$ cat config.mk
export PLATFORM = asap7
export DESIGN_NAME = fsm_prga_decrypt
export DESIGN_NICKNAME = d
export VERILOG_FILES = /design/src/rtl/rc4_pkg.sv /design/src/rtl/prga_char_check.sv /design/src/rtl/fsm_prga_decrypt.sv
export SDC_FILE = /design/constraint.sdc
export NUM_CORES = 1
export LEC_CHECK = 0
export ABC_AREA = 1
export ABC_CLOCK_PERIOD_IN_PS = 341
export BUFFER_PORTS_ARGS = -buffer_cell BUFx2_ASAP7_75t_R
export CORE_ASPECT_RATIO = 0.8
export CORE_MARGIN = 0.75
export CORE_UTILIZATION = 60
export CORNER = BC
export DETAILED_ROUTE_END_ITERATION = 8
export PLACE_DENSITY_LB_ADDON = 0.05
export SYNTH_ARGS = -nofsm -noshare
export SYNTH_HDL_FRONTEND = slang
export SYNTH_SLANG_ARGS = --single-unit
$ cat constraint.sdc
# times in ps, capacitances in fF
create_clock -name clk -period 341 [get_ports clk]
set_input_delay 17.05 -clock clk [delete_from_list [all_inputs] [get_ports clk]]
set_output_delay 17.05 -clock clk [all_outputs]
set_load 3 [all_outputs]
$ cat src/rtl/rc4_pkg.sv
// ---------------------------------------------------------------------------
// rc4_pkg
// Shared types and constants for the RC4 pseudo-random generation / XOR stage.
//   prga_state_e : one-cycle-per-state FSM encoding used by fsm_prga_decrypt
//   MSG_LEN_DEF  : default number of message bytes
//   CHAR_LO/HI   : inclusive bounds of the accepted lowercase range ('a'..'z')
//   CHAR_SP      : space, the only other accepted plaintext byte
// ---------------------------------------------------------------------------
package rc4_pkg;

    localparam int MSG_LEN_DEF = 32;

    localparam logic [7:0] CHAR_LO = 8'h61;
    localparam logic [7:0] CHAR_HI = 8'h7A;
    localparam logic [7:0] CHAR_SP = 8'h20;

    typedef enum logic [3:0] {
        ST_IDLE    = 4'd0,
        ST_I_INC   = 4'd1,
        ST_SI_ADDR = 4'd2,
        ST_SI_WAIT = 4'd3,
        ST_SI_READ = 4'd4,
        ST_SJ_ADDR = 4'd5,
        ST_SJ_WAIT = 4'd6,
        ST_SJ_READ = 4'd7,
        ST_WR_SI   = 4'd8,
        ST_WR_SJ   = 4'd9,
        ST_F_ADDR  = 4'd10,
        ST_F_WAIT  = 4'd11,
        ST_F_READ  = 4'd12,
        ST_D_WRITE = 4'd13,
        ST_DONE    = 4'd14
    } prga_state_e;

endpackage

$ cat src/rtl/prga_char_check.sv
// ---------------------------------------------------------------------------
// prga_char_check
// Combinational classifier for one plaintext byte.
//   byte_i     : candidate plaintext byte
//   in_range_o : 1 when byte_i is 'a'..'z' or space
// ---------------------------------------------------------------------------
module prga_char_check
    import rc4_pkg::*;
#(
    parameter int DATA_W = 8
) (
    input  logic [DATA_W-1:0] byte_i,
    output logic              in_range_o
);

    logic is_lower;
    logic is_space;

    assign is_lower   = (byte_i >= DATA_W'(CHAR_LO)) && (byte_i <= DATA_W'(CHAR_HI));
    assign is_space   = (byte_i == DATA_W'(CHAR_SP));
    assign in_range_o = is_lower || is_space;

endmodule

$ cat src/rtl/fsm_prga_decrypt.sv
// ---------------------------------------------------------------------------
// fsm_prga_decrypt
// RC4 PRGA + XOR stage. Once s_memory holds the keyed permutation, walks
// MSG_LEN ciphertext bytes, keeps permuting S and writes the plaintext out.
// msg_valid reports whether every plaintext byte was 'a'..'z' or space.
//   clk, reset       : clock, synchronous active-low reset
//   start / finish   : level handshake with the controller
//   s_addr/s_wr_data/s_wren/s_q : s_memory port (read latency 1 or 2)
//   m_addr/m_q       : encrypted_message ROM port
//   d_addr/d_wr_data/d_wren     : decrypted_message RAM write port
//   msg_valid        : plaintext character check, meaningful while finish=1
// Every byte takes 13 cycles; every memory read holds its address for the
// ADDR, WAIT and READ states and captures data at the end of READ.
// ---------------------------------------------------------------------------
module fsm_prga_decrypt
    import rc4_pkg::*;
#(
    parameter int MSG_LEN = MSG_LEN_DEF,
    parameter int DATA_W  = 8,
    localparam int K_W    = $clog2(MSG_LEN)
) (
    input  logic              clk,
    input  logic              reset,
    input  logic              start,
    output logic              finish,
    output logic [DATA_W-1:0] s_addr,
    output logic [DATA_W-1:0] s_wr_data,
    output logic              s_wren,
    input  logic [DATA_W-1:0] s_q,
    output logic [K_W-1:0]    m_addr,
    input  logic [DATA_W-1:0] m_q,
    output logic [K_W-1:0]    d_addr,
    output logic [DATA_W-1:0] d_wr_data,
    output logic              d_wren,
    output logic              msg_valid
);

    prga_state_e       state_q, state_d;
    logic [DATA_W-1:0] i_q, i_d;
    logic [DATA_W-1:0] j_q, j_d;
    logic [K_W-1:0]    k_q, k_d;
    logic [DATA_W-1:0] si_q, si_d;
    logic [DATA_W-1:0] sj_q, sj_d;
    logic [DATA_W-1:0] f_q, f_d;
    logic [DATA_W-1:0] mb_q, mb_d;
    logic              valid_q, valid_d;

    logic [DATA_W-1:0] plain;
    logic              plain_ok;
    logic [DATA_W-1:0] f_index;

    assign plain   = f_q ^ mb_q;
    // After the swap S[i]=sj and S[j]=si, so S[i]+S[j] is simply si+sj.
    assign f_index = si_q + sj_q;

    prga_char_check #(
        .DATA_W (DATA_W)
    ) u_char_check (
        .byte_i     (plain),
        .in_range_o (plain_ok)
    );

    always_ff @(posedge clk) begin
        if (!reset) begin
            state_q <= ST_IDLE;
            i_q     <= '0;
            j_q     <= '0;
            k_q     <= '0;
            si_q    <= '0;
            sj_q    <= '0;
            f_q     <= '0;
            mb_q    <= '0;
            valid_q <= 1'b0;
        end else begin
            state_q <= state_d;
            i_q     <= i_d;
            j_q     <= j_d;
            k_q     <= k_d;
            si_q    <= si_d;
            sj_q    <= sj_d;
            f_q     <= f_d;
            mb_q    <= mb_d;
            valid_q <= valid_d;
        end
    end

    always_comb begin
        state_d   = state_q;
        i_d       = i_q;
        j_d       = j_q;
        k_d       = k_q;
        si_d      = si_q;
        sj_d      = sj_q;
        f_d       = f_q;
        mb_d      = mb_q;
        valid_d   = valid_q;
        finish    = 1'b0;
        s_addr    = '0;
        s_wr_data = '0;
        s_wren    = 1'b0;
        m_addr    = '0;
        d_addr    = '0;
        d_wr_data = '0;
        d_wren    = 1'b0;

        unique case (state_q)
            ST_IDLE: begin
                if (start) begin
                    i_d     = '0;
                    j_d     = '0;
                    k_d     = '0;
                    valid_d = 1'b1;
                    state_d = ST_I_INC;
                end
            end
            ST_I_INC: begin
                i_d     = i_q + 1'b1;
                state_d = ST_SI_ADDR;
            end
            ST_SI_ADDR: begin
                s_addr  = i_q;
                state_d = ST_SI_WAIT;
            end
            ST_SI_WAIT: begin
                s_addr  = i_q;
                state_d = ST_SI_READ;
            end
            ST_SI_READ: begin
                s_addr  = i_q;
                si_d    = s_q;
                j_d     = j_q + s_q;
                state_d = ST_SJ_ADDR;
            end
            ST_SJ_ADDR: begin
                s_addr  = j_q;
                state_d = ST_SJ_WAIT;
            end
            ST_SJ_WAIT: begin
                s_addr  = j_q;
                state_d = ST_SJ_READ;
            end
            ST_SJ_READ: begin
                s_addr  = j_q;
                sj_d    = s_q;
                state_d = ST_WR_SI;
            end
            // When i==j both writes store the same value, leaving S intact.
            ST_WR_SI: begin
                s_addr    = i_q;
                s_wr_data = sj_q;
                s_wren    = 1'b1;
                state_d   = ST_WR_SJ;
            end
            ST_WR_SJ: begin
                s_addr    = j_q;
                s_wr_data = si_q;
                s_wren    = 1'b1;
                state_d   = ST_F_ADDR;
            end
            ST_F_ADDR: begin
                s_addr  = f_index;
                m_addr  = k_q;
                state_d = ST_F_WAIT;
            end
            ST_F_WAIT: begin
                s_addr  = f_index;
                m_addr  = k_q;
                state_d = ST_F_READ;
            end
            ST_F_READ: begin
                s_addr  = f_index;
                m_addr  = k_q;
                f_d     = s_q;
                mb_d    = m_q;
                state_d = ST_D_WRITE;
            end
            // The character check never cuts the run short: all bytes are written.
            ST_D_WRITE: begin
                d_addr    = k_q;
                d_wr_data = plain;
                d_wren    = 1'b1;
                valid_d   = valid_q & plain_ok;
                if (k_q == K_W'(MSG_LEN - 1)) begin
                    state_d = ST_DONE;
                end else begin
                    k_d     = k_q + 1'b1;
                    state_d = ST_I_INC;
                end
            end
            ST_DONE: begin
                finish = 1'b1;
                if (!start) begin
                    state_d = ST_IDLE;
                end
            end
            default: begin
                state_d = ST_IDLE;
            end
        endcase
    end

    assign msg_valid = valid_q;

endmodule
Yosys cells after proc, flatten, opt, wreduce, memory -nomap -nowiden --
Index checks and enable logic that the tools add are counted.
Storage, ports and cells: memories kept 0, output and inout port bits 38, bits in read-only memories 0, memory bits (writable) 0, bits of input ports 19, flip-flop bits (word level) 58, latch bits 0, word-level logic and storage cells 71
Operators by class: add/subtract/negate cells 4, reduce and logical (&&, ||, !) cells 15, shift-type cells 0, bitwise operators 2, magnitude comparators 2, divide/modulo/power cells 0, equality and inequality tests 19, mux-type cells 20, $mul 0
Operators by type and width (count):
- $pmux 4 s15 | 1
- $pmux 8 s2 | 3
- $eq 4x4->1 const B | 7
- $pmux 8 s3 | 1
- $mux 5 | 4
- $add 8x8->8 | 2
- $eq 4x3->1 const B | 4
- $mux 8 | 2
- $mux 4 | 3
- $pmux 5 s2 | 1
- $add 8x1->8 const B | 1
- $eq 4x2->1 const B | 2
- $eq 8x6->1 const B | 1
- $ge 8x7->1 const B | 1
- $le 8x7->1 const B | 1
- $reduce_and 2->1 | 4
- $reduce_or 4->1 | 2
- $xor 8x8->8 | 1
- $ne 2x2->1 const B | 3
- $reduce_bool 2->1 | 3
- $add 5x1->5 const B | 1
- $eq 5x5->1 const B | 1
- $eq 4x1->1 const B | 1
- $logic_not 4->1 | 1
- other kinds (8) | 11

Depth between registers and ports, before layout --
Gate-level depths: netlist of run 1.
depth in word-level cells 6, depth in mapped cells 11, mapped depth without buffers 11

Modules after synthesis --
Synthesis of run 1 repeated with hierarchy kept, for this count alone.
Second synthesis, totals: cell total of the unflattened synthesis 469, area total of the unflattened synthesis 56.672 µm²
By module, submodules not included:
- fsm_prga_decrypt | seq. area each 16.913 µm², times used 1, cells each 452, area each 54.908 µm²
- prga_char_check | seq. area each 0.000 µm², times used 1, cells each 17, area each 1.764 µm²

Least setup slack after synthesis of run 1 --
Ideal clock, no wire load.
path type register to register, start point register j_q[0], end point register j_q[4], period minus slack after synthesis 202.2 ps, arrival time 196.0 ps, path buffers 0, setup time 6.2 ps, path slack 138.8 ps, stages on the path, launching flop included 8, path through DFFHQNx1 OR2x2 FAx1 INVx1 OA21x2 FAx1 AO22x1 AND2x2
Between the ends: longest elaborated chain between the ends 2
Ends and longest elaborated chain:
- start: declaration | line fsm_prga_decrypt.sv:40 | logic [DATA_W-1:0] j_q, j_d;
- start signal: assignment | line fsm_prga_decrypt.sv:77 | j_q <= j_d;
- $add 8x8->8 | line fsm_prga_decrypt.sv:131 | j_d = j_q + s_q;
- $pmux 8 s2 | line fsm_prga_decrypt.sv:106 | unique case (state_q)
No other way between the ends. A chain may end at the register's enable or synchronous reset.

Worst setup path in the final report of run 1 --
start point register state_q[1], end point output port s_addr[0]
Between the ends: longest elaborated chain between the ends 3, elaborated cells on any way between the ends 15
Ends and longest elaborated chain:
- start: declaration | line fsm_prga_decrypt.sv:38 | prga_state_e state_q, state_d;
- start signal: assignment | line fsm_prga_decrypt.sv:75 | state_q <= state_d;
- $eq 4x4->1, or another cell as far along | line fsm_prga_decrypt.sv:106
- $reduce_or 4->1 (no line) or $reduce_or 3->1 (tied branches)
- $pmux 8 s3 * | line fsm_prga_decrypt.sv:106
- end: declaration | line fsm_prga_decrypt.sv:26 | output logic [DATA_W-1:0] s_addr,
Mark *: on every way between the ends. The rest lies on a longest branch, timed or not.

==> flow_summary.ini, run 1 <==
[layout]
final_cell_mix = INVx1 (78), BUFx2 (76), DFFHQNx1 (58)
num-nets-final = 566
final_common_cell = INVx1
drive_gt1_share_pct = 38.2
diodes = 0
syn2layout_area_growth_pct = 12.6

[placed_design]
numPortBuffers = 56
gp_congestion = 0.601
dp_worst_setup_slack_ps = 92.6
place_hpwl_um = 870

[setup_path]
crit_arrival_ps = 282
critPathLaunchType = flop
critical_path_class = flop to output pin
worstPathMaxFanout = 27
cp.required_ps = 324
endpoint_kind = output pin

[pwr]
p_comb_share_pct = 17.3
netSwitchingFraction_pct = 28.8
power_leakage_nw = 41.6
power_density_mw_per_mm2 = 8520
power.switching_uw = 158
ir_worst_vdd_mv = 5.01
internal_power_uw = 391
p_seq_share_pct = 49.8
pwr-share-clk_pct = 32.9

[sta]
drv_slew = 0
setup_viol = 0
tns_ps = 0
fmax_mhz = 3340
fin_crit_ps = 299
setup_ws_ps = 42.0
worst_slew_pin_slew_ps = 124
fin_crit_sh_pct = 87.7
slew_headroom_pct = 61.2
hold_violations = 0
rsz0062_at_grt = no
finClkSkew_ps = 2.53

[detailed_routing]
drcViolationCount = 0
dr_total_vias = 4272
wl_per_cell_um = 1.82
drt_wl_total_um = 1110
ant_nets = 0
firstDrtPassIters = 4
vias_per_cell = 6.99
drtIter0Drc = 85

[global_routing]
grt_max_degree = 36
overflow = 0
grt_pass1_wl_um = 1800
grt.total_usage_pct = 11.3
grt_pass1_vias = 3900

[clock_tree]
root_buffer = BUFx4
clock_latency_ps = 46
path_clk_slew_ps = 16
cts-buffers-inserted = 9
postCtsSetupBuffers = 0
ctsHoldBuffers = 18
cts.sinks = 58
postCtsResizedCells = 0
cts_tree = built
h-tree-depth = 3
cts_buffer_depth = 2

[floorplanning]
core_area_um2 = 94.2
die_area_um2 = 127
die_x_um = 12.4
initial_utilization_pct = 60.8
fp.dieH_um = 10.2
row_count = 32
io_pins = 57

[hold_path]
min_path_type = input pin to flop

[yosys]
synth_nets = 498
ys_async_sr_fraction_pct = 0
ys_seq_area_share_pct = 29.5
synth_seq_cells = 58
yosys_most_used_dff = DFFHQNx1
synth_area_um2 = 57.3
ys_warn_count = 1
syn_area_per_cell_um2 = 0.121
synthCells = 475
synth_cell_types = 35

[run_status]
status = finished clean

[job]
max_cap_violations = 0
kinds of logic (layout without fill, tap and decap cells):
| family | after synthesis | in the layout | share of synthesized area [%] |
|---|---|---|---|
| AOI/OAI and AO/OA | 155 | 155 | 30.2 |
| adders and majority gates | 6 | 6 | 1.88 |
| buffers and inverters | 99 | 171 | 9.05 |
| and+or+nand+nor | 131 | 131 | 22.1 |
| DFF | 58 | 58 | 29.5 |
| xor gates and xnor gates | 26 | 26 | 7.27 |
worst max-delay path: stages, from the launching register on:
cell	delay, ps
DFFHQNx1	60
AND2x4	32
NAND2x2	41
OA21x2	45
INVx3	14
AO221x1	24
BUFx2	17
Yosys cell counts, types with 4 or more instances:
library cell,instances,area [um2]
BUFx2,11,0.802
NOR3x1,5,0.802
DFFHQNx1,58,16.9
FAx1,4,0.816
AOI21x1,34,3.97
NOR2x2,7,1.02
AO21x1,22,1.92
NAND2x1,42,3.67
OA21x2,40,4.08
XOR2x2,14,2.25
INVx1,78,3.41
XNOR2x2,12,1.92
NOR2x1,43,3.76
OA211x2,13,1.52
AOI22x1,5,0.729
AND3x1,7,0.612
AO32x1,10,1.17
AND2x2,16,1.40
OAI21x1,18,2.10
final cells by class:
type | instances | area [um2]
clock inverters | 2 | 0.146
clock buffers | 13 | 1.30
multi-input cells | 318 | 35.2
well taps | 64 | 1.87
fillers | 542 | 29.7
repair buffers | 74 | 5.39
inverters | 82 | 3.69
flip-flops and latches | 58 | 16.9
registers in the layout, indices dropped and copies added (netlist names):
name,cells
f_q,8
i_q,8
j_q,8
k_q,5
mb_q,8
msg_valid,1
si_q,8
sj_q,8
state_q,4
path summary, 6_finish.rpt:
check             slack (ps)   endpoint       start  cells after the start
setup / recovery          42  s_addr[0]  state_q[1]                      6
hold / removal             2    sj_q[6]      s_q[6]                      3
setup reg to reg         101     j_q[3]  state_q[1]                      6
hold reg to reg           37     i_q[5]      i_q[5]                      1
per-stage QoR:
| step | hold WS (ps) | std cells | power, mW | utilization, % | cell area [um2] |
|---|---|---|---|---|---|
| floorplan | 21.0 | 475 | 0.363 | - | 57.3 |
| global placement | 36.2 | 578 | 0.372 | 65.5 | 61.8 |
| detailed placement | 36.4 | 578 | 0.373 | 65.5 | 61.8 |
| CTS | 1.39 | 611 | 0.551 | 68.5 | 64.5 |
| global route | 0.424 | 611 | 0.564 | 68.5 | 64.5 |
| finish | 1.61 | 611 | 0.550 | 68.5 | 64.5 |
power by group through the flow:
stage               Combinational (mW)  Sequential [mW]  Clock, mW
floorplan                       0.0829            0.280          0
global placement                0.0899            0.282          0
detailed placement              0.0905            0.282          0
CTS                             0.0951            0.274      0.183
global route                    0.0995            0.274      0.190
finish                          0.0951            0.274      0.181
layer usage:
metal	vias up	track usage, %	routed length, um
M7	-	0	0
M5	0	3.00	36
M6	0	0	0
M3	271	20.6	514
M2	2266	28.2	445
M1	1680	-	-
M4	55	3.55	114
Note: power is estimated with default switching activity, not from simulation.
==> run 2, diff against run 1 <==
==> constraint.sdc (replaced) <==
# times in ps, capacitances in fF
create_clock -name clk -period 341 [get_ports clk]
set_input_delay 34.1 -clock clk [delete_from_list [all_inputs] [get_ports clk]]
set_output_delay 34.1 -clock clk [all_outputs]
set_load 3 [all_outputs]
==> run 2 against run 1 <==
Net effect:
- sequential cell count stayed put
- maximum frequency is 3.5% lower
- global-route usage decreased by 0.46 points
- die area unchanged
- design area decreased by 1.2%
- combinational power fell by 4.8%
- clock skew down 0.18 ps
- largest cell class unchanged
- wire length is 3.3% lower
- setup slack worse by 11 ps
- critical endpoint unchanged
- total power grew 10%
- critical path depth is the same
- final cell count is 2.9% lower
==> flow_summary.ini, run 2 (synthesis gave the netlist of run 1 again) <==
[run_status]
status = finished clean

[setup_path]
slowest_stage = DFFHQNx1
crit_arrival_ps = 276
crit_path_max_incr_delay_ps = 58
cpLargestDelayFamily = simple AND/OR/NAND/NOR gates
reg2reg_depth = 6
reg2reg_to = j_q[3]
crit_buf_inv = 2
startpoint = state_q[2]
endpoint = s_addr[0]
ff2ff_setup_slack_ps = 95
critPathLaunchType = flop
critical_path_class = flop to output pin
path_cells = NOR2x2 -> NAND2x2 -> OA21x2 -> INVx3 -> AO221x1 -> BUFx2
r2r-start = state_q[1]
path_depth = 6
cp.required_ps = 307
endpoint_kind = output pin
worstPathMaxFanout = 27

[clock_tree]
cts-buffers-inserted = 9
h-tree-depth = 3
root_buffer = BUFx4
ctsHoldBuffers = 0
clock_latency_ps = 45
postCtsSetupBuffers = 0
cts_buffer_depth = 2
path_clk_slew_ps = 15
postCtsResizedCells = 0
cts.sinks = 58
cts_tree = built

[pwr]
ir_worst_vdd_mv = 5.55
totalPowerFinal_uw = 605
power_density_mw_per_mm2 = 9490
power_leakage_nw = 41.5

[floorplanning]
die_x_um = 12.4
row_count = 32
io_pins = 57
fp.dieH_um = 10.2
die_area_um2 = 127
core_area_um2 = 94.2
initial_utilization_pct = 60.8

[job]
max_cap_violations = 0

[detailed_routing]
drtIter0Drc = 105
dr_total_vias = 4081
drt_wl_total_um = 1070
ant_nets = 0
wl_m3_um = 494
vias_per_cell = 6.88
m4RoutedLength_um = 90
drcViolationCount = 0
firstDrtPassIters = 4
wl_per_cell_um = 1.81
m2Wirelength_um = 454

[layout]
num-nets-final = 548
final_cell_mix = INVx1 (78), BUFx2 (58), DFFHQNx1 (58)
seq_area_um2 = 16.9
final_common_cell = INVx1
syn2layout_area_growth_pct = 11.2
drive_gt1_share_pct = 36.1
stdcell_count = 593
num-fill-cells = 521
diodes = 0
multi_input_comb_area_um2 = 35.2
fin_util_pct = 67.7

[sta]
setup_viol = 0
fmax_mhz = 3230
rsz0062_at_grt = no
fin_crit_ps = 310
hold_violations = 0
worst_slew_pin_slew_ps = 123
finClkSkew_ps = 2.35
drv_slew = 0
fin_crit_sh_pct = 90.9
slew_headroom_pct = 61.6
tns_ps = 0

[placed_design]
numPortBuffers = 56
gp_congestion = 0.595
place_hpwl_um = 860
dp_cells = 578

[global_routing]
grt_pass1_wl_um = 1730
grt_max_degree = 36
overflow = 0
grt_pass1_vias = 3776
grt.total_usage_pct = 10.9

[hold_path]
min_path_type = input pin to flop
run 2: cell types whose count changed in the layout (fill, tap and decap cells not counted), sizes merged:
cell  before  now
BUF       87   71
INV       84   82
run 2: how the worst min path moves through the flow:
stage	start	end	slack (ps)	cells past startpoint
2_1_floorplan	i_q[5]	i_q[5]	35	1
3_3_place_gp	i_q[5]	i_q[5]	36	1
3_5_place_dp	i_q[5]	i_q[5]	37	1
4_1_cts	s_q[1]	sj_q[1]	5	2
5_1_grt	s_q[1]	sj_q[1]	4	2
6_report	s_q[1]	sj_q[1]	5	2
run 2: area by class of cell:
cell class | count | share of cell area [%]
flip-flops and latches | 58 | 26.5
multi-input cells | 318 | 55.2
inverters | 82 | 5.78
clock buffers | 15 | 3.13
repair buffers | 56 | 6.40
well taps | 64 | 2.93
run 2: where the power goes:
part / internal [mW] / switching, mW
Combinational: 0.0353 / 0.0552
Clock: 0.149 / 0.0929
Sequential: 0.265 / 0.00793
Total: 0.449 / 0.156
run 2: layer usage:
| layer | share of wire [%] | vias to the layer above | track usage [%] |
|---|---|---|---|
| M7 | 0 | - | 0 |
| M1 | - | 1644 | - |
| M3 | 46 | 201 | 20.4 |
| M5 | 3.3 | 0 | 2.62 |
| M6 | 0 | 0 | 0 |
| M2 | 42 | 2184 | 26.8 |
| M4 | 8.4 | 52 | 3.13 |
run 2: per-stage QoR:
step	setup slack, ps	area (um2)	hold WS, ps
global route	18.6	63.8	4.46
detailed placement	78.6	61.8	36.7
global placement	79.7	61.8	36.2
CTS	29.7	63.8	4.80
finish	31.0	63.8	5.28
floorplan	133	57.3	35.1
==> run 3, diff against run 2 <==
--- a/config.mk
+++ b/config.mk
@@ -13,6 +13,7 @@
 export CORE_UTILIZATION = 60
 export CORNER = BC
 export DETAILED_ROUTE_END_ITERATION = 8
+export MAX_ROUTING_LAYER = M5
 export PLACE_DENSITY_LB_ADDON = 0.05
 export SYNTH_ARGS = -nofsm -noshare
 export SYNTH_HDL_FRONTEND = slang
==> run 3 against run 2 <==
Net effect:
- clock-buffer cell count decreased by 3
- design area decreased by 0.69%
- combinational power about the same
- largest cell class unchanged
- non-clock buffer count unchanged
- core utilization decreased by 0.46 points
- highest routed layer unchanged
- final cell count increased by 0.17%
==> flow_summary.ini, run 3 (synthesis gave the netlist of run 1 again) <==
[clock_tree]
clock_latency_ps = 46
h-tree-depth = 3
root_buffer = BUFx4
ctsHoldBuffers = 0
cts_buffer_depth = 2
postCtsSetupBuffers = 0
cts.sinks = 58
postCtsResizedCells = 0
cts_tree = built
cts-buffers-inserted = 9
path_clk_slew_ps = 15

[setup_path]
endpoint_kind = output pin
crit_arrival_ps = 277
startpoint = state_q[1]
r2r-start = state_q[1]
critical_path_class = flop to output pin
reg2reg_depth = 6
cp.required_ps = 307
crit_path_max_incr_delay_ps = 58
slowest_stage = DFFHQNx1
path_depth = 6
crit_buf_inv = 2
path_cells = AND2x4 -> NAND2x2 -> OA21x2 -> INVx3 -> AO221x1 -> BUFx2
cpLargestDelayFamily = simple AND/OR/NAND/NOR gates
worstPathMaxFanout = 27
critPathLaunchType = flop

[floorplanning]
initial_utilization_pct = 60.8
row_count = 32
die_x_um = 12.4
die_area_um2 = 127
fp.dieH_um = 10.2
io_pins = 57
core_area_um2 = 94.2

[global_routing]
grt_pass1_vias = 3802
busiest_layer = M2
overflow = 0
grt.total_usage_pct = 14.1
grt_max_degree = 36
grt_use_m3_pct = 20.2
gr-usage-m2_pct = 26.4
m4_usage_pct = 3.32
grt_pass1_wl_um = 1740

[sta]
rsz0062_at_grt = no
fmax_mhz = 3210
tns_ps = 0
worst_slew_pin_slew_ps = 124
finClkSkew_ps = 2.87
fin_crit_sh_pct = 91.3
setup_viol = 0
hold_violations = 0
slew_headroom_pct = 61.3
drv_slew = 0
fin_crit_ps = 311

[layout]
num-fill-cells = 540
drive_gt1_share_pct = 36.2
diodes = 0
multi_input_comb_area_um2 = 35.2
stdcell_count = 594
final_common_cell = INVx1
syn2layout_area_growth_pct = 10.5
seq_area_um2 = 16.9
final_cell_mix = INVx1 (78), DFFHQNx1 (58), BUFx2 (56)
num-nets-final = 548

[hold_path]
min_path_type = input pin to flop
hold_depth = 2
holdCritStartpoint = s_q[1]

[run_status]
status = finished clean

[job]
max_cap_violations = 0

[pwr]
power_density_mw_per_mm2 = 8760
ir_worst_vdd_mv = 3.53
power_leakage_nw = 40.9

[detailed_routing]
dr_total_vias = 4136
ant_nets = 0
drt_wl_total_um = 1080
vias_per_cell = 6.96
drtIter0Drc = 51
firstDrtPassIters = 4
wl_per_cell_um = 1.82
drcViolationCount = 0

[placed_design]
dp_cells = 578
gp_congestion = 0.644
place_hpwl_um = 865
numPortBuffers = 56
-- run 3: cell types whose count changed in the layout (fill, tap and decap cells not counted), sizes merged --
cell | previous run | this run
BUF | 71 | 68
INV | 82 | 86
-- run 3: path summary, 6_finish.rpt --
path | end | slack [ps]
setup / recovery | s_addr[0] | 30
hold / removal | sj_q[1] | 5
setup reg to reg | j_q[3] | 94
hold reg to reg | i_q[5] | 37
-- run 3: area by class of cell --
cell class              count  share of cell area (%)
inverters                  82                    5.82
well taps                  64                    2.95
multi-input cells         318                    55.6
clock buffers              12                    2.00
clock inverters             4                   0.460
flip-flops and latches     58                    26.7
repair buffers             56                    6.45
-- run 3: per-stage QoR --
stage,worst slack (ps),hold slack [ps],utilization [%],total power [mW],area [um2]
5_1_grt,20.0,3.24,67.2,0.567,63.3
6_report,29.6,5.18,67.2,0.555,63.3
4_1_cts,28.1,4.44,67.2,0.556,63.3
3_5_place_dp,78.9,36.3,65.5,0.373,61.8
3_3_place_gp,79.6,36.2,65.5,0.372,61.8
2_1_floorplan,133,35.1,-,0.363,57.3
-- run 3: where the power goes --
group | leakage (nW) | switching, mW | internal [mW]
combinational | 30.2 | 0.0551 | 0.0354
clock | 1.14 | 0.101 | 0.0897
sequential | 9.55 | 0.00803 | 0.265
total | 40.9 | 0.164 | 0.390
-- run 3: worst register-to-register path: cells and delay by family, from the launching register on --
family          cells  stage delay [ps]
simple gates        3               87
compound gates      2               44
buf+inv             1               57
flops               1               58
-- run 3: per-layer routing --
layer | up-vias | wire (um) | part of all wire, %
M7 | - | 0 | 0
M6 | 0 | 0 | 0
M5 | 0 | 39 | 3.6
M4 | 53 | 101 | 9.3
M3 | 236 | 486 | 45
M2 | 2202 | 455 | 42
M1 | 1645 | - | -
